The PDK used here is IHP SG13G2 with a modified .lib file: the timing, capacitance and power values were changed, while the .lef, .gds and wire RC files are unchanged. All results below are for the modified .lib, and differ from what the original PDK gives.

### src/rtl/ucie_ctl_adapter_sb_msg_assembler.sv
// Assembles NC-bit RDI sideband config beats into a 64-bit header plus optional
// 64-bit data phase, hands it to the decoder over valid/ready, and returns the credit.
module ucie_ctl_adapter_sb_msg_assembler #(
  parameter int NC = 32
) (
  input  logic            i_clk,
  input  logic            i_rst_n,
  input  logic            i_pl_cfg_vld,
  input  logic [NC-1:0]   i_pl_cfg,
  output logic            o_lp_cfg_crd,
  output logic            o_msg_vld,
  input  logic            i_msg_rdy,
  output logic [127:0]    o_msg,
  output logic            o_msg_has_data,
  output logic            o_err_ovf
);

  localparam int B  = 64 / NC;
  localparam int CW = (B > 1) ? $clog2(B) : 1;

  typedef enum logic [1:0] {HDR, DATA, FULL} state_e;

  state_e          state_q, state_d;
  logic [CW-1:0]   cnt_q, cnt_d;
  logic [63:0]     hdr_q, hdr_d, dat_q, dat_d;
  logic [63:0]     hdr_ins, dat_ins;
  logic            has_data_q, has_data_d;
  logic            msg_vld_q, msg_vld_d;
  logic            crd_q, crd_d;
  logic            ovf_q, ovf_d;
  logic            last_beat;
  logic            data_op;

  // Current beat merged into each phase at the counter's slot, LSB first.
  always_comb begin
    hdr_ins = hdr_q;
    dat_ins = dat_q;
    for (int k = 0; k < B; k++) begin
      if (cnt_q == CW'(k)) begin
        hdr_ins[k*NC +: NC] = i_pl_cfg;
        dat_ins[k*NC +: NC] = i_pl_cfg;
      end
    end
  end

  assign last_beat = (cnt_q == CW'(B - 1));

  // Opcode is taken from the header including this beat (matters for NC=64).
  always_comb begin
    case (hdr_ins[4:0])
      5'b00001, 5'b00101, 5'b01001, 5'b01101,
      5'b10001, 5'b11001, 5'b11011: data_op = 1'b1;
      default:                      data_op = 1'b0;
    endcase
  end

  always_comb begin
    state_d    = state_q;
    cnt_d      = cnt_q;
    hdr_d      = hdr_q;
    dat_d      = dat_q;
    has_data_d = has_data_q;
    msg_vld_d  = msg_vld_q;
    crd_d      = 1'b0;
    ovf_d      = ovf_q;
    case (state_q)
      HDR: begin
        if (i_pl_cfg_vld) begin
          hdr_d = hdr_ins;
          if (last_beat) begin
            cnt_d = '0;
            if (data_op) begin
              state_d    = DATA;
              has_data_d = 1'b1;
            end else begin
              state_d   = FULL;
              dat_d     = '0;
              msg_vld_d = 1'b1;
            end
          end else begin
            cnt_d = cnt_q + CW'(1);
          end
        end
      end
      DATA: begin
        if (i_pl_cfg_vld) begin
          dat_d = dat_ins;
          if (last_beat) begin
            cnt_d     = '0;
            state_d   = FULL;
            msg_vld_d = 1'b1;
          end else begin
            cnt_d = cnt_q + CW'(1);
          end
        end
      end
      FULL: begin
        // Beats here are dropped; the stored message is left untouched.
        if (i_pl_cfg_vld) ovf_d = 1'b1;
        if (msg_vld_q && i_msg_rdy) begin
          state_d    = HDR;
          hdr_d      = '0;
          dat_d      = '0;
          has_data_d = 1'b0;
          msg_vld_d  = 1'b0;
          crd_d      = 1'b1;
        end
      end
      default: state_d = HDR;
    endcase
  end

  always_ff @(posedge i_clk or negedge i_rst_n) begin
    if (!i_rst_n) begin
      state_q    <= HDR;
      cnt_q      <= '0;
      hdr_q      <= '0;
      dat_q      <= '0;
      has_data_q <= 1'b0;
      msg_vld_q  <= 1'b0;
      crd_q      <= 1'b0;
      ovf_q      <= 1'b0;
    end else begin
      state_q    <= state_d;
      cnt_q      <= cnt_d;
      hdr_q      <= hdr_d;
      dat_q      <= dat_d;
      has_data_q <= has_data_d;
      msg_vld_q  <= msg_vld_d;
      crd_q      <= crd_d;
      ovf_q      <= ovf_d;
    end
  end

  assign o_lp_cfg_crd   = crd_q;
  assign o_msg_vld      = msg_vld_q;
  assign o_msg          = {dat_q, hdr_q};
  assign o_msg_has_data = has_data_q;
  assign o_err_ovf      = ovf_q;

endmodule

### config.mk
export PLATFORM = ihp-sg13g2
export DESIGN_NAME = ucie_ctl_adapter_sb_msg_assembler
export DESIGN_NICKNAME = d
export VERILOG_FILES = /design/src/rtl/ucie_ctl_adapter_sb_msg_assembler.sv
export SDC_FILE = /design/constraint.sdc
export NUM_CORES = 1
export LEC_CHECK = 0
export CORE_MARGIN = 20
export CORE_UTILIZATION = 55
export DETAILED_ROUTE_END_ITERATION = 10
export DONT_BUFFER_PORTS = 1
export HOLD_SLACK_MARGIN = 0.03
export LIB_FILES = /design/modified/sg13g2_stdcell_typ_1p20V_25C.lib
export PLACE_DENSITY = 0.84
export SLEW_MARGIN = 15
export SYNTH_ARGS = -nofsm -noshare
export SYNTH_HDL_FRONTEND = slang
export SYNTH_SLANG_ARGS = --single-unit
### constraint.sdc
create_clock -name i_clk -period 0.9 [get_ports i_clk]
set_input_delay 0.135 -clock i_clk [delete_from_list [all_inputs] [get_ports i_clk]]
set_output_delay 0.135 -clock i_clk [all_outputs]
set_load 0.02 [all_outputs]
### ihp-sg13g2_excerpts/config.mk
# From ihp-sg13g2/config.mk (excerpt)
# The design's config.mk overrides what is set with ?=.
export DONT_USE_CELLS += \
sg13g2_lgcp_1 \
sg13g2_sighold \
sg13g2_slgcp_1 \
sg13g2_dfrbp_2
export IO_PLACER_V ?= Metal2
export IO_PLACER_H ?= Metal3
export MIN_ROUTING_LAYER    ?= Metal2
export MAX_ROUTING_LAYER    ?= Metal5
### ihp-sg13g2_excerpts/tech.lef
# From ihp-sg13g2/lef/sg13g2_tech.lef (excerpt)
LAYER Metal2
  TYPE ROUTING ;
  DIRECTION VERTICAL ;
  PITCH 0.48 ;
  WIDTH 0.20 ;
END Metal2
LAYER Metal3
  TYPE ROUTING ;
  DIRECTION HORIZONTAL ;
  PITCH 0.42 ;
  WIDTH 0.20 ;
END Metal3
LAYER Metal4
  TYPE ROUTING ;
  DIRECTION VERTICAL ;
  PITCH 0.48 ;
  WIDTH 0.20 ;
END Metal4
LAYER Metal5
  TYPE ROUTING ;
  DIRECTION HORIZONTAL ;
  PITCH 0.42 ;
  WIDTH 0.20 ;
END Metal5
# From ihp-sg13g2/lef/sg13g2_stdcell.lef (excerpt)
SITE CoreSite
  CLASS CORE ;
  SIZE 0.48 BY 3.78 ;
END CoreSite
### ihp-sg13g2_excerpts/setRC.tcl
# From ihp-sg13g2/setRC.tcl (excerpt)
# Resistance in kohm and capacitance in pF, per um of wire. Final timing uses extracted values instead.
set_layer_rc -layer Metal2 -resistance 2.53519E-03 -capacitance 1.69121E-04
set_layer_rc -layer Metal3 -resistance 1.54329E-03 -capacitance 1.82832E-04
set_layer_rc -layer Metal4 -resistance 6.31424E-04 -capacitance 1.66454E-04
set_layer_rc -layer Metal5 -resistance 6.84051E-04 -capacitance 8.57431E-05
set_wire_rc -signal -resistance 2.07259E-03 -capacitance 1.73072E-04
set_wire_rc -clock -resistance 2.48603E-03 -capacitance 1.44812E-04
### ihp-sg13g2_excerpts/modified/cells.lib
/* modified .lib (not the original values) */
/* Excerpt of the modified library that the flow read. Cells: for some kinds of gate, the type with
   the most instances after synthesis of run 1. It also covers part of the worst setup path after
   synthesis of run 1. Delay tables are given for some arcs of that path, cut to the rows and
   columns near its slews and loads. Where several tables fit an arc's edges, the slowest sets its
   delay; tables that set no delay on this path are left out. Further tables are examples, with
   their first few index points only. Everything else is left out. */
/* /design/modified/sg13g2_stdcell_typ_1p20V_25C.lib (modified) */
library (sg13g2_stdcell_typ_1p20V_25C) {
  delay_model : table_lookup;
  capacitive_load_unit (1,pf);
  leakage_power_unit : "1pW";
  time_unit : "1ns";
  voltage_unit : "1V";
  nom_voltage : 1.2;
  power_lut_template (POWER_7x7ds1) {
    variable_1 : input_transition_time;
    variable_2 : total_output_net_capacitance;
  }
  lu_table_template (TIMING_DELAY_7x7ds1) {
    variable_1 : input_net_transition;
    variable_2 : total_output_net_capacitance;
  }
  power_lut_template (passive_POWER_7x1ds1) {
    variable_1 : input_transition_time;
  }
  cell (sg13g2_a21o_1) {
    area : 12.7008;
    pin (X) {
      direction : "output";
      function : "((A1*A2)+B1)";
      timing () {
        related_pin : "A1";
        timing_sense : positive_unate;
        timing_type : combinational;
        when : "!B1";
        cell_fall (TIMING_DELAY_7x7ds1) {
          index_1 ("0.0186, 0.0966");
          index_2 ("0.001, 0.0234");
          values ( \
            "0.0865094, 0.14633", \
            "0.114599, 0.175056" \
          );
        }
      }
    }
    pin (A1) {
      direction : "input";
      capacitance : 0.00230994;
    }
    pin (A2) {
      direction : "input";
      capacitance : 0.00238624;
    }
    pin (B1) {
      direction : "input";
      capacitance : 0.00223689;
    }
  }
  cell (sg13g2_a22oi_1) {
    area : 10.8486;
    cell_leakage_power : 95.8169;
    pin (Y) {
      direction : "output";
      function : "!((A1*A2)+(B1*B2))";
    }
    pin (A1) {
      direction : "input";
      capacitance : 0.00263807;
    }
    pin (A2) {
      direction : "input";
      capacitance : 0.00263134;
    }
    pin (B1) {
      direction : "input";
      capacitance : 0.00258219;
    }
    pin (B2) {
      direction : "input";
      capacitance : 0.00256308;
    }
  }
  cell (sg13g2_and2_1) {
    area : 9.072;
    cell_leakage_power : 63.3006;
    pin (X) {
      direction : "output";
      function : "(A*B)";
      timing () {
        related_pin : "A";
        timing_sense : positive_unate;
        timing_type : combinational;
        cell_rise (TIMING_DELAY_7x7ds1) {
          index_1 ("0.0186, 0.0966, 0.174");
          index_2 ("0.001, 0.0234, 0.039");
          values ( \
            "0.053038, 0.108066, 0.143028", \
            "0.0787898, 0.134596, 0.169498", \
            "0.0956888, 0.152156, 0.187238" \
          );
        }
      }
    }
    pin (A) {
      direction : "input";
      capacitance : 0.00233916;
    }
    pin (B) {
      direction : "input";
      capacitance : 0.00233323;
    }
  }
  cell (sg13g2_buf_2) {
    area : 9.072;
    cell_leakage_power : 137.974;
    pin (X) {
      direction : "output";
      function : "A";
    }
    pin (A) {
      direction : "input";
      capacitance : 0.00188587;
    }
  }
  cell (sg13g2_buf_4) {
    area : 14.5152;
    pin (X) {
      direction : "output";
      function : "A";
      timing () {
        related_pin : "A";
        timing_sense : positive_unate;
        timing_type : combinational;
        cell_fall (TIMING_DELAY_7x7ds1) {
          index_1 ("0.0186, 0.0966, 0.174");
          index_2 ("0.001, 0.0936");
          values ( \
            "0.0586979, 0.119047", \
            "0.0938544, 0.155152", \
            "0.117053, 0.180312" \
          );
        }
      }
    }
    pin (A) {
      direction : "input";
      capacitance : 0.00266555;
    }
  }
  cell (sg13g2_buf_8) {
    area : 23.5872;
    pin (X) {
      direction : "output";
      function : "A";
      timing () {
        related_pin : "A";
        timing_sense : positive_unate;
        timing_type : combinational;
        cell_fall (TIMING_DELAY_7x7ds1) {
          index_1 ("0.0186, 0.0966");
          index_2 ("0.001, 0.1872");
          values ( \
            "0.0592584, 0.120869", \
            "0.0941861, 0.156934" \
          );
        }
      }
    }
    pin (A) {
      direction : "input";
      capacitance : 0.00616736;
    }
  }
  cell (sg13g2_dfrbpq_1) {
    area : 48.9888;
    cell_leakage_power : 199.101;
    pin (Q) {
      direction : "output";
      function : "IQ";
      timing () {
        related_pin : "CLK";
        timing_sense : non_unate;
        timing_type : rising_edge;
        cell_fall (TIMING_DELAY_7x7ds1) {
          index_1 ("0.0186, 0.0966, 0.174");
          index_2 ("0.001, 0.0234");
          values ( \
            "0.115714, 0.156838", \
            "0.143921, 0.18514", \
            "0.162883, 0.20408" \
          );
        }
      }
    }
    pin (CLK) {
      direction : "input";
      capacitance : 0.00274198;
      internal_power () {
        rise_power (passive_POWER_7x1ds1) {
          index_1 ("0.0186, 0.0966");
          values ( \
            "0.013919, 0.0134322" \
          );
        }
      }
    }
    pin (D) {
      direction : "input";
      capacitance : 0.00140542;
    }
    pin (RESET_B) {
      direction : "input";
      capacitance : 0.00503579;
    }
    ff (IQ,IQN) {
      clear : "RESET_B'";
      clocked_on : "CLK";
      next_state : "D";
    }
  }
  cell (sg13g2_inv_1) {
    area : 5.4432;
    cell_leakage_power : 24.5712;
    pin (Y) {
      direction : "output";
      function : "!(A)";
      timing () {
        related_pin : "A";
        timing_sense : negative_unate;
        timing_type : combinational;
        cell_rise (TIMING_DELAY_7x7ds1) {
          index_1 ("0.0186, 0.0966, 0.174");
          index_2 ("0.001, 0.0234");
          values ( \
            "0.0197421, 0.081501", \
            "0.0382401, 0.122284", \
            "0.0474809, 0.154589" \
          );
        }
      }
    }
    pin (A) {
      direction : "input";
      capacitance : 0.00249468;
    }
  }
  cell (sg13g2_nand2_1) {
    area : 7.2576;
    cell_leakage_power : 42.2477;
    pin (Y) {
      direction : "output";
      function : "!(A*B)";
      internal_power () {
        related_pin : "B";
        rise_power (POWER_7x7ds1) {
          index_1 ("0.0186, 0.0966");
          index_2 ("0.001, 0.0234, 0.039");
          values ( \
            "0.00166879, 0.00179501, 0.0017739", \
            "0.00153828, 0.00167855, 0.001683" \
          );
        }
      }
    }
    pin (A) {
      direction : "input";
      capacitance : 0.00288593;
    }
    pin (B) {
      direction : "input";
      capacitance : 0.00297812;
    }
  }
  cell (sg13g2_nand3b_1) {
    area : 12.7008;
    pin (Y) {
      direction : "output";
      function : "!(!A_N*B*C)";
      timing () {
        related_pin : "A_N";
        timing_sense : positive_unate;
        timing_type : combinational;
        cell_fall (TIMING_DELAY_7x7ds1) {
          index_1 ("0.0186, 0.0966, 0.174");
          index_2 ("0.001, 0.0234, 0.039");
          values ( \
            "0.0822399, 0.231182, 0.331968", \
            "0.116326, 0.265288, 0.366363", \
            "0.137303, 0.286345, 0.387623" \
          );
        }
      }
    }
    pin (A_N) {
      direction : "input";
      capacitance : 0.00222256;
    }
    pin (B) {
      direction : "input";
      capacitance : 0.00297309;
    }
    pin (C) {
      direction : "input";
      capacitance : 0.00298984;
    }
  }
  cell (sg13g2_nor2b_1) {
    area : 9.072;
    cell_leakage_power : 59.9187;
    pin (Y) {
      direction : "output";
      function : "!(A+!B_N)";
      timing () {
        related_pin : "A";
        timing_sense : negative_unate;
        timing_type : combinational;
        cell_rise (TIMING_DELAY_7x7ds1) {
          index_1 ("0.0186, 0.0966, 0.174");
          index_2 ("0.001, 0.0234");
          values ( \
            "0.0360284, 0.17145", \
            "0.0594192, 0.207427", \
            "0.0720286, 0.241538" \
          );
        }
      }
    }
    pin (A) {
      direction : "input";
      capacitance : 0.00286501;
    }
    pin (B_N) {
      direction : "input";
      capacitance : 0.00222061;
    }
  }
  cell (sg13g2_o21ai_1) {
    area : 9.072;
    cell_leakage_power : 64.5864;
    pin (Y) {
      direction : "output";
      function : "!((A1+A2)*B1)";
      timing () {
        related_pin : "A1";
        timing_sense : negative_unate;
        timing_type : combinational;
        cell_rise (TIMING_DELAY_7x7ds1) {
          index_1 ("0.0186, 0.0966");
          index_2 ("0.001, 0.0234");
          values ( \
            "0.0561469, 0.187847", \
            "0.0800926, 0.215067" \
          );
        }
      }
      internal_power () {
        related_pin : "B1";
        rise_power (POWER_7x7ds1) {
          index_1 ("0.0186, 0.0966, 0.174");
          index_2 ("0.001, 0.0234, 0.039");
          values ( \
            "0.00126008, 0.0016422, 0.00163653", \
            "0.00114597, 0.00146658, 0.00149558", \
            "0.00125629, 0.00135895, 0.00146041" \
          );
        }
      }
    }
    pin (A1) {
      direction : "input";
      capacitance : 0.00256238;
    }
    pin (A2) {
      direction : "input";
      capacitance : 0.00253886;
    }
    pin (B1) {
      direction : "input";
      capacitance : 0.00243932;
    }
  }
  cell (sg13g2_xnor2_1) {
    area : 14.5152;
    cell_leakage_power : 79.8545;
    pin (Y) {
      direction : "output";
      function : "!(A^B)";
      timing () {
        related_pin : "A";
        timing_sense : non_unate;
        timing_type : combinational;
        cell_rise (TIMING_DELAY_7x7ds1) {
          index_1 ("0.0186, 0.0966");
          index_2 ("0.001, 0.0234");
          values ( \
            "0.0397092, 0.136083", \
            "0.0598146, 0.159566" \
          );
        }
      }
    }
    pin (A) {
      direction : "input";
      capacitance : 0.00511583;
    }
    pin (B) {
      direction : "input";
      capacitance : 0.00463036;
    }
  }
}
# results with the modified .lib
**Use of the excerpt's cells after synthesis of run 1**

Cells by type:

| library cell | count | area of all instances (um2) |
|---|---|---|
| dfrbpq_1 | 135 | 6613.5 |
| nand2_1 | 128 | 929.0 |
| o21ai_1 | 99 | 898.1 |
| a22oi_1 | 68 | 737.7 |
| inv_1 | 38 | 206.8 |
| and2_1 | 36 | 326.6 |
| a21o_1 | 34 | 431.8 |
| buf_2 | 23 | 208.7 |
| buf_8 | 20 | 471.7 |
| buf_4 | 13 | 188.7 |
| nor2b_1 | 5 | 45.4 |
| nand3b_1 | 2 | 25.4 |
| xnor2_1 | 1 | 14.5 |
| other types (14) | 56 | 675.0 |
| total | 658 | 11772.9 |

**Cell delays on the worst setup path before layout of run 1**

No wires, ideal clock.

- Path type: register -> register
- Clock arrival at the launching flip-flop: 0.0000 ns

Arc by arc:

| library cell | arc | transitions | input slew (ns) | fanout | load (pF) | arc delay (ns) | arrival at the output (ns) |
|---|---|---|---|---|---|---|---|
| dfrbpq_1 | CLK->Q | rise->fall | 0.0000 | 1 | 0.0121 | 0.1293 | 0.1293 |
| buf_16 | A->X | fall->fall | 0.0347 | 9 | 0.0234 | 0.0703 | 0.1996 |
| nand3b_1 | A_N->Y | fall->fall | 0.0197 | 1 | 0.0026 | 0.0930 | 0.2926 |
| buf_4 | A->X | fall->fall | 0.0542 | 5 | 0.0148 | 0.0838 | 0.3764 |
| a21o_1 | A1->X | fall->fall | 0.0260 | 1 | 0.0061 | 0.1027 | 0.4792 |
| buf_8 | A->X | fall->fall | 0.0346 | 7 | 0.0379 | 0.0787 | 0.5578 |
| buf_16 | A->X | fall->fall | 0.0283 | 10 | 0.0442 | 0.0709 | 0.6288 |
| buf_16 | A->X | fall->fall | 0.0231 | 10 | 0.0249 | 0.0653 | 0.6941 |
| o21ai_1 | A1->Y | fall->rise | 0.0196 | 1 | 0.0014 | 0.0588 | 0.7529 |

- Arrival: 0.7529 ns
- Required time: 0.8069 ns
- Setup slack: 0.0541 ns

# results with the modified .lib
==> impl_results.md, run 1 <==
* FF-to-FF Start: state_q[1]
* Std-Cell Core Area at 20,960 um^2
* ANT nets after route at 0
* Area Growth Syn to Fin at 25.27%
* Final Cycle Share at 104.7%
* Synthesized cell area at 11,780 um^2
* Switching share of power at 26.10%
* Clock Sinks at 135
* Crit-path max FO at 6
* Seq pwr share at 55.2%
* Pin count of the biggest net entering global routing at 136
* P per Cell Area at approximately 2200 nW/um^2
* Avg WL per Cell at approximately 37 um
* Worst slew margin at 94.25%
* # diodes at 0
* Switching power total at 8349 uW
* Die area at between 30,000 and 40,000 um^2
* Slew Viols, Final at 0
* Die H at 186.3 um
* Synth unique cells at 27
* Final Worst Setup Slack at -0.04219 ns
* Req. time, crit path at 1.10 ns
* Cells after DPL at 714
* Top cell by count, worst path: a22oi_1
* Worst hold-check path type: in -> async
* RR Endpoint: dat_q[60]
* Clock slew at reported path FFs at 0.03 ns
* Violated checks: hold timing, fanout limit, setup timing
* Drt via density at 7.141
* Total power at 31,990 uW
* Non-Filler Instances at between 800 and 900
* CP Launch Type: register
* Total GRT Usage at between 10 and 15%
* Synth warnings at 1
* R2r worst-path depth at 6
* Hold Fails Final Rpt at 92
* Initial Utilization at approximately 56%
* Worst hold slack at -0.07736 ns
* Pint at approximately 24,000 uW
* Crit path to: dat_q[60]
* Status: complete, but fails checks
* Sequential share of the synthesized area at 56.18%
* Placer Congestion at 0.5561
* Synth Flop Type: dfrbpq_1
* Remaining Overflow, GRT at 0
* Peak VDD IR at 31.60 mV
* Static leakage at approximately 0.33 uW
* FF+latch count, synth at 135
* Setup violations, final at 36
* Port bufs at 0
* Crit-path cells: buf_4 -> nor2b_2 -> a22oi_1 -> buf_2 -> a22oi_1 -> o21ai_1
* Most common cell after layout, fill and taps aside: dfrbpq_1
* Setup Skew at 0.006094 ns
* Htree depth at 5
* Avg Inst Size Synth at between 15 and 20 um^2
* Drt total wl at 30,090 um
* Max-Cap Viols at 0
* Drt pass-1 iters at 5
* Tapcells at 0
* Worst-skew pair later-pin latency at 0.30 ns
* Initial DRC Count at 640
* Ratio of cells with drive above 1 in the final layout at 19.78%
* Nets at ~860
* Area of the multi-input gates at about 3900 um^2
* CP delay by family, top: compound AO/OA/AOI/OAI gates
* Remaining DRCs at 0
* Mapped Cells at 658
* Via count at between 5,000 and 6,000
* RSZ-0062 raised after global routing: yes
* CTS tree: built
* Max-fanout violation count at 2
* Sequential Area at between 6000 and 7000 um^2
* Min cycle time layout at 0.9422 ns
* CP max stage delay at 0.16 ns
* Post-layout util at 70.38%
* Crit path capture type: register
* CTS root buf: buf_8
* Max clock buf depth at 3
* Logic pwr share at a little over a fifth
* Fillers at 860
* Worst Path Buf+Inv at 2
* Rows at 38
* IO Pins at 168
* CTS Buf Count at 49
* Slowest stage cell, crit path: dfrbpq_2
* Reg2Reg Setup Slack at -0.04 ns
* Vias in the first global route at 5,583
* F_max at ~1.1 GHz
* Power share of the clock group at 23.2%
* Critical path type: reg -> reg
* Crit path depth at 6
* Commonest non-fill, non-tap cells in the layout: dfrbpq_1 (132), nand2_1 (122), o21ai_1 (99), a22oi_1 (68), buf_8 (60)
* First-pass GRT wire length at ~43,000 um
* Initial antenna violation count at 0
* Critical path data arrival time at 1.14 ns
* Final HPWL DP at approximately 20,000 um
* Synthesized Nets at 694
* Critical path origin: state_q[1]
* Worst Max-Slew Pin Slew at 0.1442 ns
* Die X at 186.3 um
-- power groups by stage --
stage	logic, uW	clock network [uW]	registers [uW]
after floorplan	4110	0	17000
after global placement	4530	0	17600
after detailed placement	4920	0	17700
after CTS	5410	7400	17700
after global routing	7490	7750	17900
final	6910	7430	17700
-- state kept, by name, summed over array words and instances, names as in the netlist --
signal	cells
hdr_q	64
o_err_ovf	1
o_lp_cfg_crd	1
dat_q	64
o_msg_vld	1
state_q	2
cnt_q	1
o_msg_has_data	1
-- cells in the mapped netlist, types with 2 or more instances --
cell | n | area share, %
buf_16 | 4 | 1.5
a22oi_1 | 68 | 6.3
dfrbpq_1 | 135 | 56
o21ai_1 | 99 | 7.6
a21o_1 | 34 | 3.7
nand2_1 | 128 | 7.9
nand2b_1 | 2 | 0.15
nand3_1 | 5 | 0.39
buf_1 | 3 | 0.18
nand3b_1 | 2 | 0.22
buf_4 | 13 | 1.6
nor2b_1 | 5 | 0.39
and2_1 | 36 | 2.8
buf_2 | 23 | 1.8
nand2b_2 | 2 | 0.25
buf_8 | 20 | 4.0
inv_1 | 38 | 1.8
a21oi_1 | 32 | 2.5
-- worst register-to-register path, stage delays in order, from the launching register on --
cell	delay (ns)
dfrbpq_2	0.16
buf_4	0.10
nor2b_2	0.13
a22oi_1	0.10
buf_2	0.12
a22oi_1	0.14
o21ai_1	0.10
-- cell type report --
type / instances / share of cell area (%)
Sequential cell: 135 / 44.87
Timing Repair Buffer: 173 / 16.25
Multi-Input combinational cell: 421 / 26.54
Inverter: 39 / 1.451
Clock buffer: 56 / 10.89
-- metal layers --
| layer | part of all wire, % | wire length, um | global-route usage [%] | vias up |
|---|---|---|---|---|
| Metal1 | - | - | - | 2683 |
| Metal2 | 53 | 16030 | 30.63 | 2871 |
| Metal3 | 40 | 12020 | 15.70 | 330 |
| Metal4 | 6.8 | 2046 | 0.2754 | 0 |
| Metal5 | 0 | 0 | 0 | - |
-- worst min path at each step --
stage | depth (start not counted) | slack [ns] | endpoint | from
floorplan | 0 | 0.21 | cnt_q | i_rst_n
global placement | 2 | 0.23 | hdr_q[37] | i_pl_cfg[5]
detailed placement | 2 | 0.23 | hdr_q[36] | i_pl_cfg[4]
CTS | 0 | -0.05 | o_err_ovf | i_rst_n
global route | 0 | -0.03 | hdr_q[25] | i_rst_n
finish | 0 | -0.08 | hdr_q[25] | i_rst_n
-- cell families (layout without fill, tap and decap cells) --
logic type | Yosys count | count (layout) | synth area share, %
compound gates | 234 | 234 | 20.15
xor+xnor | 1 | 1 | 0.1233
buf+inv | 102 | 268 | 10.93
flops | 135 | 135 | 56.18
simple gates | 186 | 186 | 12.62
-- through the flow --
step	setup TNS [ns]	hold slack [ns]	cell area, um^2	setup WS [ns]
detailed placement	-4.034	0.2276	11660	-0.1109
global placement	-0.1905	0.2259	11660	-0.02430
global route	-4.152	-0.03490	14750	-0.08285
finish	-0.6196	-0.07736	14750	-0.04219
CTS	0	-0.04714	14040	0.0009366
floorplan	0	0.2078	11780	0.05406
-- what timing repair did --
action / 4_1_cts / 5_1_grt
setup buffers: 7 / 13
pin swaps: 4 / 20
hold buffers: 34 / 1
cloned: 0 / 0
resized for setup: 39 / 81
hold endpoints to repair: 197 / 43
endpoints found under the setup margin: 111 / 129
(Power assumes the default switching activity.)
==> run 2, diff against run 1 <==
--- a/config.mk
+++ b/config.mk
@@ -12,6 +12,7 @@
 export HOLD_SLACK_MARGIN = 0.03
 export LIB_FILES = /design/modified/sg13g2_stdcell_typ_1p20V_25C.lib
 export PLACE_DENSITY = 0.84
+export SETUP_SLACK_MARGIN = 0.2
 export SLEW_MARGIN = 15
 export SYNTH_ARGS = -nofsm -noshare
 export SYNTH_HDL_FRONTEND = slang
# results with the modified .lib
==> run 2 against run 1 <==
Effect of this change:
- the flow still finishes with violations (hold timing, fanout limit, setup timing)
- total power grew 8.1%
- combinational power grew 34%
- global-route usage grew 1.4 points
- count of clock-buffer cells in the layout grew 1
- sequential power is essentially flat
==> impl_results.md, run 2 (same netlist as run 1, synthesis figures left out) <==
* Via count at 6,185 (was 5,884)
* Port bufs at 0 (unchanged)
* Worst slew margin at 87.04% (was 94.25%)
* Wl on Metal2 at 17,580 um (was 16,030 um)
* Status: complete, but fails checks (unchanged)
* Drt via density at 7.285 (was 7.141)
* Remaining DRCs at 0 (unchanged)
* Clock slew at reported path FFs at 0.03 ns (about the same)
* # diodes at 0 (unchanged)
* Total GRT Usage at 12.58% (was 11.21%)
* Worst Max-Slew Pin Slew at 0.3250 ns (was 0.1442 ns)
* Nets at 879 (was 855)
* Fin Setup TNS at -8.501 ns (was -0.6196 ns)
* Setup violations, final at 130 (was 36)
* Area Growth Syn to Fin at 35.72% (was 25.27%)
* Clock Sinks at 135 (unchanged)
* Crit path capture type: register (unchanged)
* Initial antenna violation count at 0 (unchanged)
* Worst hold slack at -0.06666 ns (was -0.07736 ns)
* Die X at 186.3 um (unchanged)
* Vias in the first global route at 5,755 (was 5,583)
* Peak VDD IR at 87.27 mV (was 31.60 mV)
* Hold Fails Final Rpt at 50 (was 92)
* Design Area, Final at 15,980 um^2 (was 14,750 um^2)
* Pin count of the biggest net entering global routing at 136 (unchanged)
* Avg WL per Cell at 39.96 um (was 36.52 um)
* Final HPWL DP at 20,770 um (was 20,370 um)
* Die area at 34,720 um^2 (unchanged)
* Req. time, crit path at 1.10 ns (about the same)
* CTS root buf: buf_8 (unchanged)
* Violated checks: hold timing, fanout limit, setup timing (unchanged)
* Max-fanout violation count at 2 (unchanged)
* Ratio of cells with drive above 1 in the final layout at 24.26% (was 19.78%)
* Crit-path max FO at 8 (was 6)
* Routed Metal3 length at 13,390 um (was 12,020 um)
* Std-Cell Core Area at 20,960 um^2 (unchanged)
* WL Metal4 at 2891 um (was 2046 um)
* Rows at 38 (unchanged)
* RSZ-0062 raised after global routing: yes (unchanged)
* CP Launch Type: register (unchanged)
* P per Cell Area at 2163 nW/um^2 (was 2169 nW/um^2)
* CTS Buf Count at 49 (unchanged)
* IO Pins at 168 (unchanged)
* Drt total wl at 33,920 um (was 30,090 um)
* Critical path data arrival time at 1.23 ns (was 1.14 ns)
* Top flop regs: dat_q x64, hdr_q x64, state_q x2 (unchanged)
* F_max at 0.9740 GHz (was 1.061 GHz)
* Final Cycle Share at 114.1% (was 104.7%)
* Fillers at 710 (was 860)
* Dpl cell area at 11,690 um^2 (was 11,660 um^2)
* Initial DRC Count at 627 (was 640)
* Htree depth at 5 (unchanged)
* Critical path type: reg -> reg (unchanged)
* Placer Congestion at 0.5498 (was 0.5561)
* Tapcells at 0 (unchanged)
* Die H at 186.3 um (unchanged)
* CTS tree: built (unchanged)
* Initial Utilization at 56.18% (unchanged)
* Remaining Overflow, GRT at 0 (unchanged)
* Max clock buf depth at 3 (unchanged)
* Min cycle time layout at 1.027 ns (was 0.9422 ns)
* Slew Viols, Final at 0 (unchanged)
* Static leakage at 0.3135 uW (was 0.3264 uW)
* Most common cell after layout, fill and taps aside: dfrbpq_1 (unchanged)
* Max-Cap Viols at 0 (unchanged)
* DP Worst Slack at -0.09629 ns (was -0.1109 ns)
* Non-Filler Instances at 849 (was 824)
* Drt pass-1 iters at 4 (was 5)
* Worst hold-check path type: in -> async (unchanged)
* Commonest non-fill, non-tap cells in the layout: dfrbpq_1 (130), nand2_1 (118), o21ai_1 (99), buf_8 (95), a22oi_1 (68) (was dfrbpq_1 (132), nand2_1 (122), o21ai_1 (99), a22oi_1 (68), buf_8 (60))
* Reg2Reg Setup Slack at -0.13 ns (was -0.04 ns)
* Final Worst Setup Slack at -0.1267 ns (was -0.04219 ns)
* ANT nets after route at 0 (unchanged)
* Worst-skew pair later-pin latency at 0.31 ns (was 0.30 ns)
* Cells after DPL at 718 (was 714)
* First-pass GRT wire length at 47,970 um (was 43,190 um)
* Setup Skew at 0.008310 ns (was 0.006094 ns)
-- run 2: final cells by class --
type | count | area (um^2) | area share, %
Clock buffer | 57 | 1613 | 10.09
Inverter | 39 | 214.1 | 1.340
Multi-Input combinational cell | 421 | 3935 | 24.63
Sequential cell | 135 | 6623 | 41.44
Timing Repair Buffer | 197 | 3596 | 22.50
-- run 2: metrics by stage --
| step | hold slack [ns] | util, % | total power (uW) |
|---|---|---|---|
| detailed placement | 0.2264 | 55.76 | 22740 |
| global placement | 0.2261 | 55.76 | 22300 |
| floorplan | 0.2078 | - | 21300 |
| global route | 0.03113 | 76.25 | 35720 |
| finish | -0.06666 | 76.25 | 34570 |
| CTS | -0.03637 | 73.25 | 32990 |
-- run 2: final timing paths --
kind                       startpoint    endpoint  cells after the start
max                             cnt_q   dat_q[58]                      7
min                           i_rst_n   dat_q[41]                      0
max reg2reg                     cnt_q   dat_q[58]                      7
min reg2reg                 o_err_ovf   o_err_ovf                      1
max in group asynchronous     i_rst_n    dat_q[8]                      1
min in group i_clk          i_msg_rdy  state_q[1]                      4
-- run 2: power by group --
part / internal (uW) / switching, uW
logic: 5210 / 4070
registers: 14800 / 2940
clock network: 5480 / 2040
total: 25500 / 9050
-- run 2: worst max-delay path: stages, from the launching register on --
cell and delay [ns]:
dfrbpq_2 0.18, nand3b_1 0.18, buf_2 0.13, nor2_2 0.10
buf_8 0.11, buf_16 0.07, a22oi_1 0.09, o21ai_1 0.06
-- run 2: timing repair --
action,in CTS,in global routing
pin swaps,42,21
endpoints found under the hold margin,171,12
setup buffers,25,15
hold buffers,33,1
endpoints found under the setup margin,139,140
resized for setup,176,61
-- run 2: per-layer routing --
metal   GRT usage, %  part of all wire [%]  vias to the layer above
Metal1             -                     -                     2726
Metal3         17.64                    39                      424
Metal4         1.049                   8.5                        7
Metal2         33.62                    52                     3028
Metal5             0                  0.17                        -
==> run 3, diff against run 2 <==
--- a/config.mk
+++ b/config.mk
@@ -5,11 +5,11 @@
 export SDC_FILE = /design/constraint.sdc
 export NUM_CORES = 1
 export LEC_CHECK = 0
-export CORE_MARGIN = 20
+export CORE_MARGIN = 24
 export CORE_UTILIZATION = 55
+export CTS_CLUSTER_DIAMETER = 200
 export DETAILED_ROUTE_END_ITERATION = 10
 export DONT_BUFFER_PORTS = 1
-export HOLD_SLACK_MARGIN = 0.03
 export LIB_FILES = /design/modified/sg13g2_stdcell_typ_1p20V_25C.lib
 export PLACE_DENSITY = 0.84
 export SETUP_SLACK_MARGIN = 0.2
# results with the modified .lib
==> run 3 against run 2 <==
Effect of this change:
- routed wire length is 8.7% higher
- cell count is 1.3% higher
- critical endpoint is now hdr_q[21]
- die area is 8.8% higher
- sequential power hardly changed
- via count is 4.0% higher
- sequential share of layout area is 1.8 points lower
- sequential cell count stayed put
- combinational power is 17% higher
- the run still ends with hold timing, fanout limit, setup timing unresolved
==> impl_results.md, run 3 (same netlist as run 1, synthesis figures left out) <==
* Final Cycle Share at 118.4% (was 114.1%)
* FF-to-FF Start: o_msg_vld (was cnt_q)
* Req. time, crit path at 1.11 ns (was 1.10 ns)
* Hold Fails Final Rpt at 71 (was 50)
* IO Pins at 168 (unchanged)
* Ratio of cells with drive above 1 in the final layout at 26.40% (was 24.26%)
* Crit path to: hdr_q[21] (was dat_q[58])
* Total power at 36,380 uW (was 34,570 uW)
* F_max at 0.9380 GHz (was 0.9740 GHz)
* Commonest non-fill, non-tap cells in the layout: dfrbpq_1 (126), nand2_1 (104), o21ai_1 (99), buf_8 (84), a22oi_1 (68) (was dfrbpq_1 (130), nand2_1 (118), o21ai_1 (99), buf_8 (95), a22oi_1 (68))
* CP max stage delay at 0.16 ns (was 0.18 ns)
* Worst Max-Slew Pin Slew at 0.5544 ns (was 0.3250 ns)
* CTS Buf Count at 49 (unchanged)
* Nets at 891 (was 879)
* Min cycle time layout at 1.066 ns (was 1.027 ns)
* First-pass GRT wire length at 48,650 um (was 47,970 um)
* Peak VDD IR at 38.90 mV (was 87.27 mV)
* Total GRT Usage at 11.75% (was 12.58%)
* Std-Cell Core Area at 20,960 um^2 (unchanged)
* Worst-skew pair later-pin latency at 0.31 ns (about the same)
* ANT nets after route at 0 (unchanged)
* Reg2Reg Setup Slack at -0.17 ns (was -0.13 ns)
* Critical path origin: o_msg_vld (was cnt_q)
* DP Worst Slack at -0.08970 ns (was -0.09629 ns)
* Drt pass-1 iters at 7 (was 4)
* Setup Skew at 0.01819 ns (was 0.008310 ns)
* Initial DRC Count at 752 (was 627)
* Initial antenna violation count at 0 (unchanged)
* RSZ-0062 raised after global routing: yes (unchanged)
* Clock Sinks at 135 (unchanged)
* Tapcells at 0 (unchanged)
* Final Worst Setup Slack at -0.1660 ns (was -0.1267 ns)
* Die area at 37,760 um^2 (was 34,720 um^2)
* R2r worst-path depth at 7 (unchanged)
* Pin count of the biggest net entering global routing at 136 (unchanged)
* Port bufs at 0 (unchanged)
* Crit path capture type: register (unchanged)
* Drt total wl at 36,890 um (was 33,920 um)
* Most common cell after layout, fill and taps aside: dfrbpq_1 (unchanged)
* Static leakage at 0.3017 uW (was 0.3135 uW)
* Remaining DRCs at 0 (unchanged)
* P per Cell Area at 2178 nW/um^2 (was 2163 nW/um^2)
* Avg WL per Cell at 42.89 um (was 39.96 um)
* Die H at 194.3 um (was 186.3 um)
* Worst slew margin at 77.89% (was 87.04%)
* WL Metal4 at 3512 um (was 2891 um)
* Crit-path max FO at 5 (was 8)
* Initial Utilization at 56.18% (unchanged)
* Critical path type: reg -> reg (unchanged)
* Drt via density at 7.479 (was 7.285)
* Final HPWL DP at 21,830 um (was 20,770 um)
* Die X at 194.3 um (was 186.3 um)
* Rows at 38 (unchanged)
* Slew Viols, Final at 0 (unchanged)
* Max-Cap Viols at 0 (unchanged)
* Slowest stage cell, crit path: nand3_1 (was dfrbpq_2)
* Vias in the first global route at 5,825 (was 5,755)
* Critical path data arrival time at 1.27 ns (was 1.23 ns)
* Max clock buf depth at 3 (unchanged)
* Violated checks: hold timing, fanout limit, setup timing (unchanged)
* Routed Metal3 length at 14,460 um (was 13,390 um)
* CTS tree: built (unchanged)
* CTS root buf: buf_8 (unchanged)
* Clock slew at reported path FFs at 0.03 ns (about the same)
* Top cell by count, worst path: buf_8
* Htree depth at 5 (unchanged)
* Wl on Metal2 at 18,900 um (was 17,580 um)
* Area Growth Syn to Fin at 41.88% (was 35.72%)
* Placer Congestion at 0.5405 (was 0.5498)
* Max-fanout violation count at 2 (unchanged)
* Crit-path cells: nand3_1 -> buf_1 -> o21ai_1 -> nand2_2 -> buf_8 -> buf_8 -> a21o_1 (was nand3b_1 -> buf_2 -> nor2_2 -> buf_8 -> buf_16 -> a22oi_1 -> o21ai_1)
* # diodes at 0 (unchanged)
* Setup violations, final at 130 (unchanged)
* Worst hold slack at -0.05953 ns (was -0.06666 ns)
* Status: complete, but fails checks (unchanged)
* Via count at 6,432 (was 6,185)
* RR Endpoint: hdr_q[21] (was dat_q[58])
* Fin Setup TNS at -8.867 ns (was -8.501 ns)
* Worst hold-check path type: in -> async (unchanged)
* CP Launch Type: register (unchanged)
* Top flop regs: dat_q x64, hdr_q x64, state_q x2 (unchanged)
* Remaining Overflow, GRT at 0 (unchanged)
[run 3: changes by cell type in the layout (fill, tap and decap cells not counted), moves of 2 or more]
cell,previous run,this run
buf_1,43,53
nand2_2,11,25
a21oi_1,32,30
buf_8,95,84
buf_4,16,11
dfrbpq_1,130,126
buf_2,31,27
a21oi_2,0,2
buf_16,35,56
dfrbpq_2,5,9
nand2_1,118,104
[run 3: report_power, final]
part | internal [uW] | switching, uW
Combinational | 6420 | 4510
Sequential | 14900 | 3070
Clock | 5470 | 2060
[run 3: layout make-up]
class	instances	area [um^2]
multi-input cells	421	3995
clock buffers	56	1606
inverters	39	215.9
fillers	656	4253
repair buffers	209	4260
flip-flops and latches	135	6630
[run 3: per-stage QoR]
stage / util [%] / instances / instance area, um^2
6_report: 79.71 / 860 / 16710
2_1_floorplan: - / 658 / 11940
4_1_cts: 74.96 / 840 / 15710
5_1_grt: 79.71 / 860 / 16710
3_3_place_gp: 56.05 / 726 / 11750
3_5_place_dp: 56.05 / 726 / 11750
[run 3: how the worst min path moves through the flow]
stage | end | slack [ns]
after detailed placement | hdr_q[62] | 0.23
after CTS | hdr_q[38] | -0.08
after global placement | hdr_q[62] | 0.23
after global routing | state_q[0] | 0.02
after floorplan | cnt_q | 0.21
final | dat_q[45] | -0.06
[run 3: per-layer routing]
metal | track usage (%) | up-vias | part of all wire (%)
Metal4 | 0.7080 | 7 | 9.5
Metal5 | 0 | - | 0.052
Metal2 | 31.60 | 3135 | 51
Metal1 | - | 2772 | -
Metal3 | 16.52 | 518 | 39
[run 3: worst max-delay path, delay by kind of cell (launching register included)]
kind | cells | cell delay (ns)
AO/OA/AOI/OAI | 2 | 0.23
flip-flops | 1 | 0.15
buffers and inverters | 3 | 0.29
AND/OR/NAND/NOR | 2 | 0.29
[run 3: timing repair]
| item | 4_1_cts | 5_1_grt |
|---|---|---|
| gates resized for setup | 200 | 81 |
| gates cloned | 0 | 0 |
| hold buffers | 31 | 3 |
| setup buffers | 27 | 17 |
| endpoints found under the setup margin | 139 | 140 |
| hold endpoints to repair | 179 | 27 |
| pin swaps | 60 | 39 |
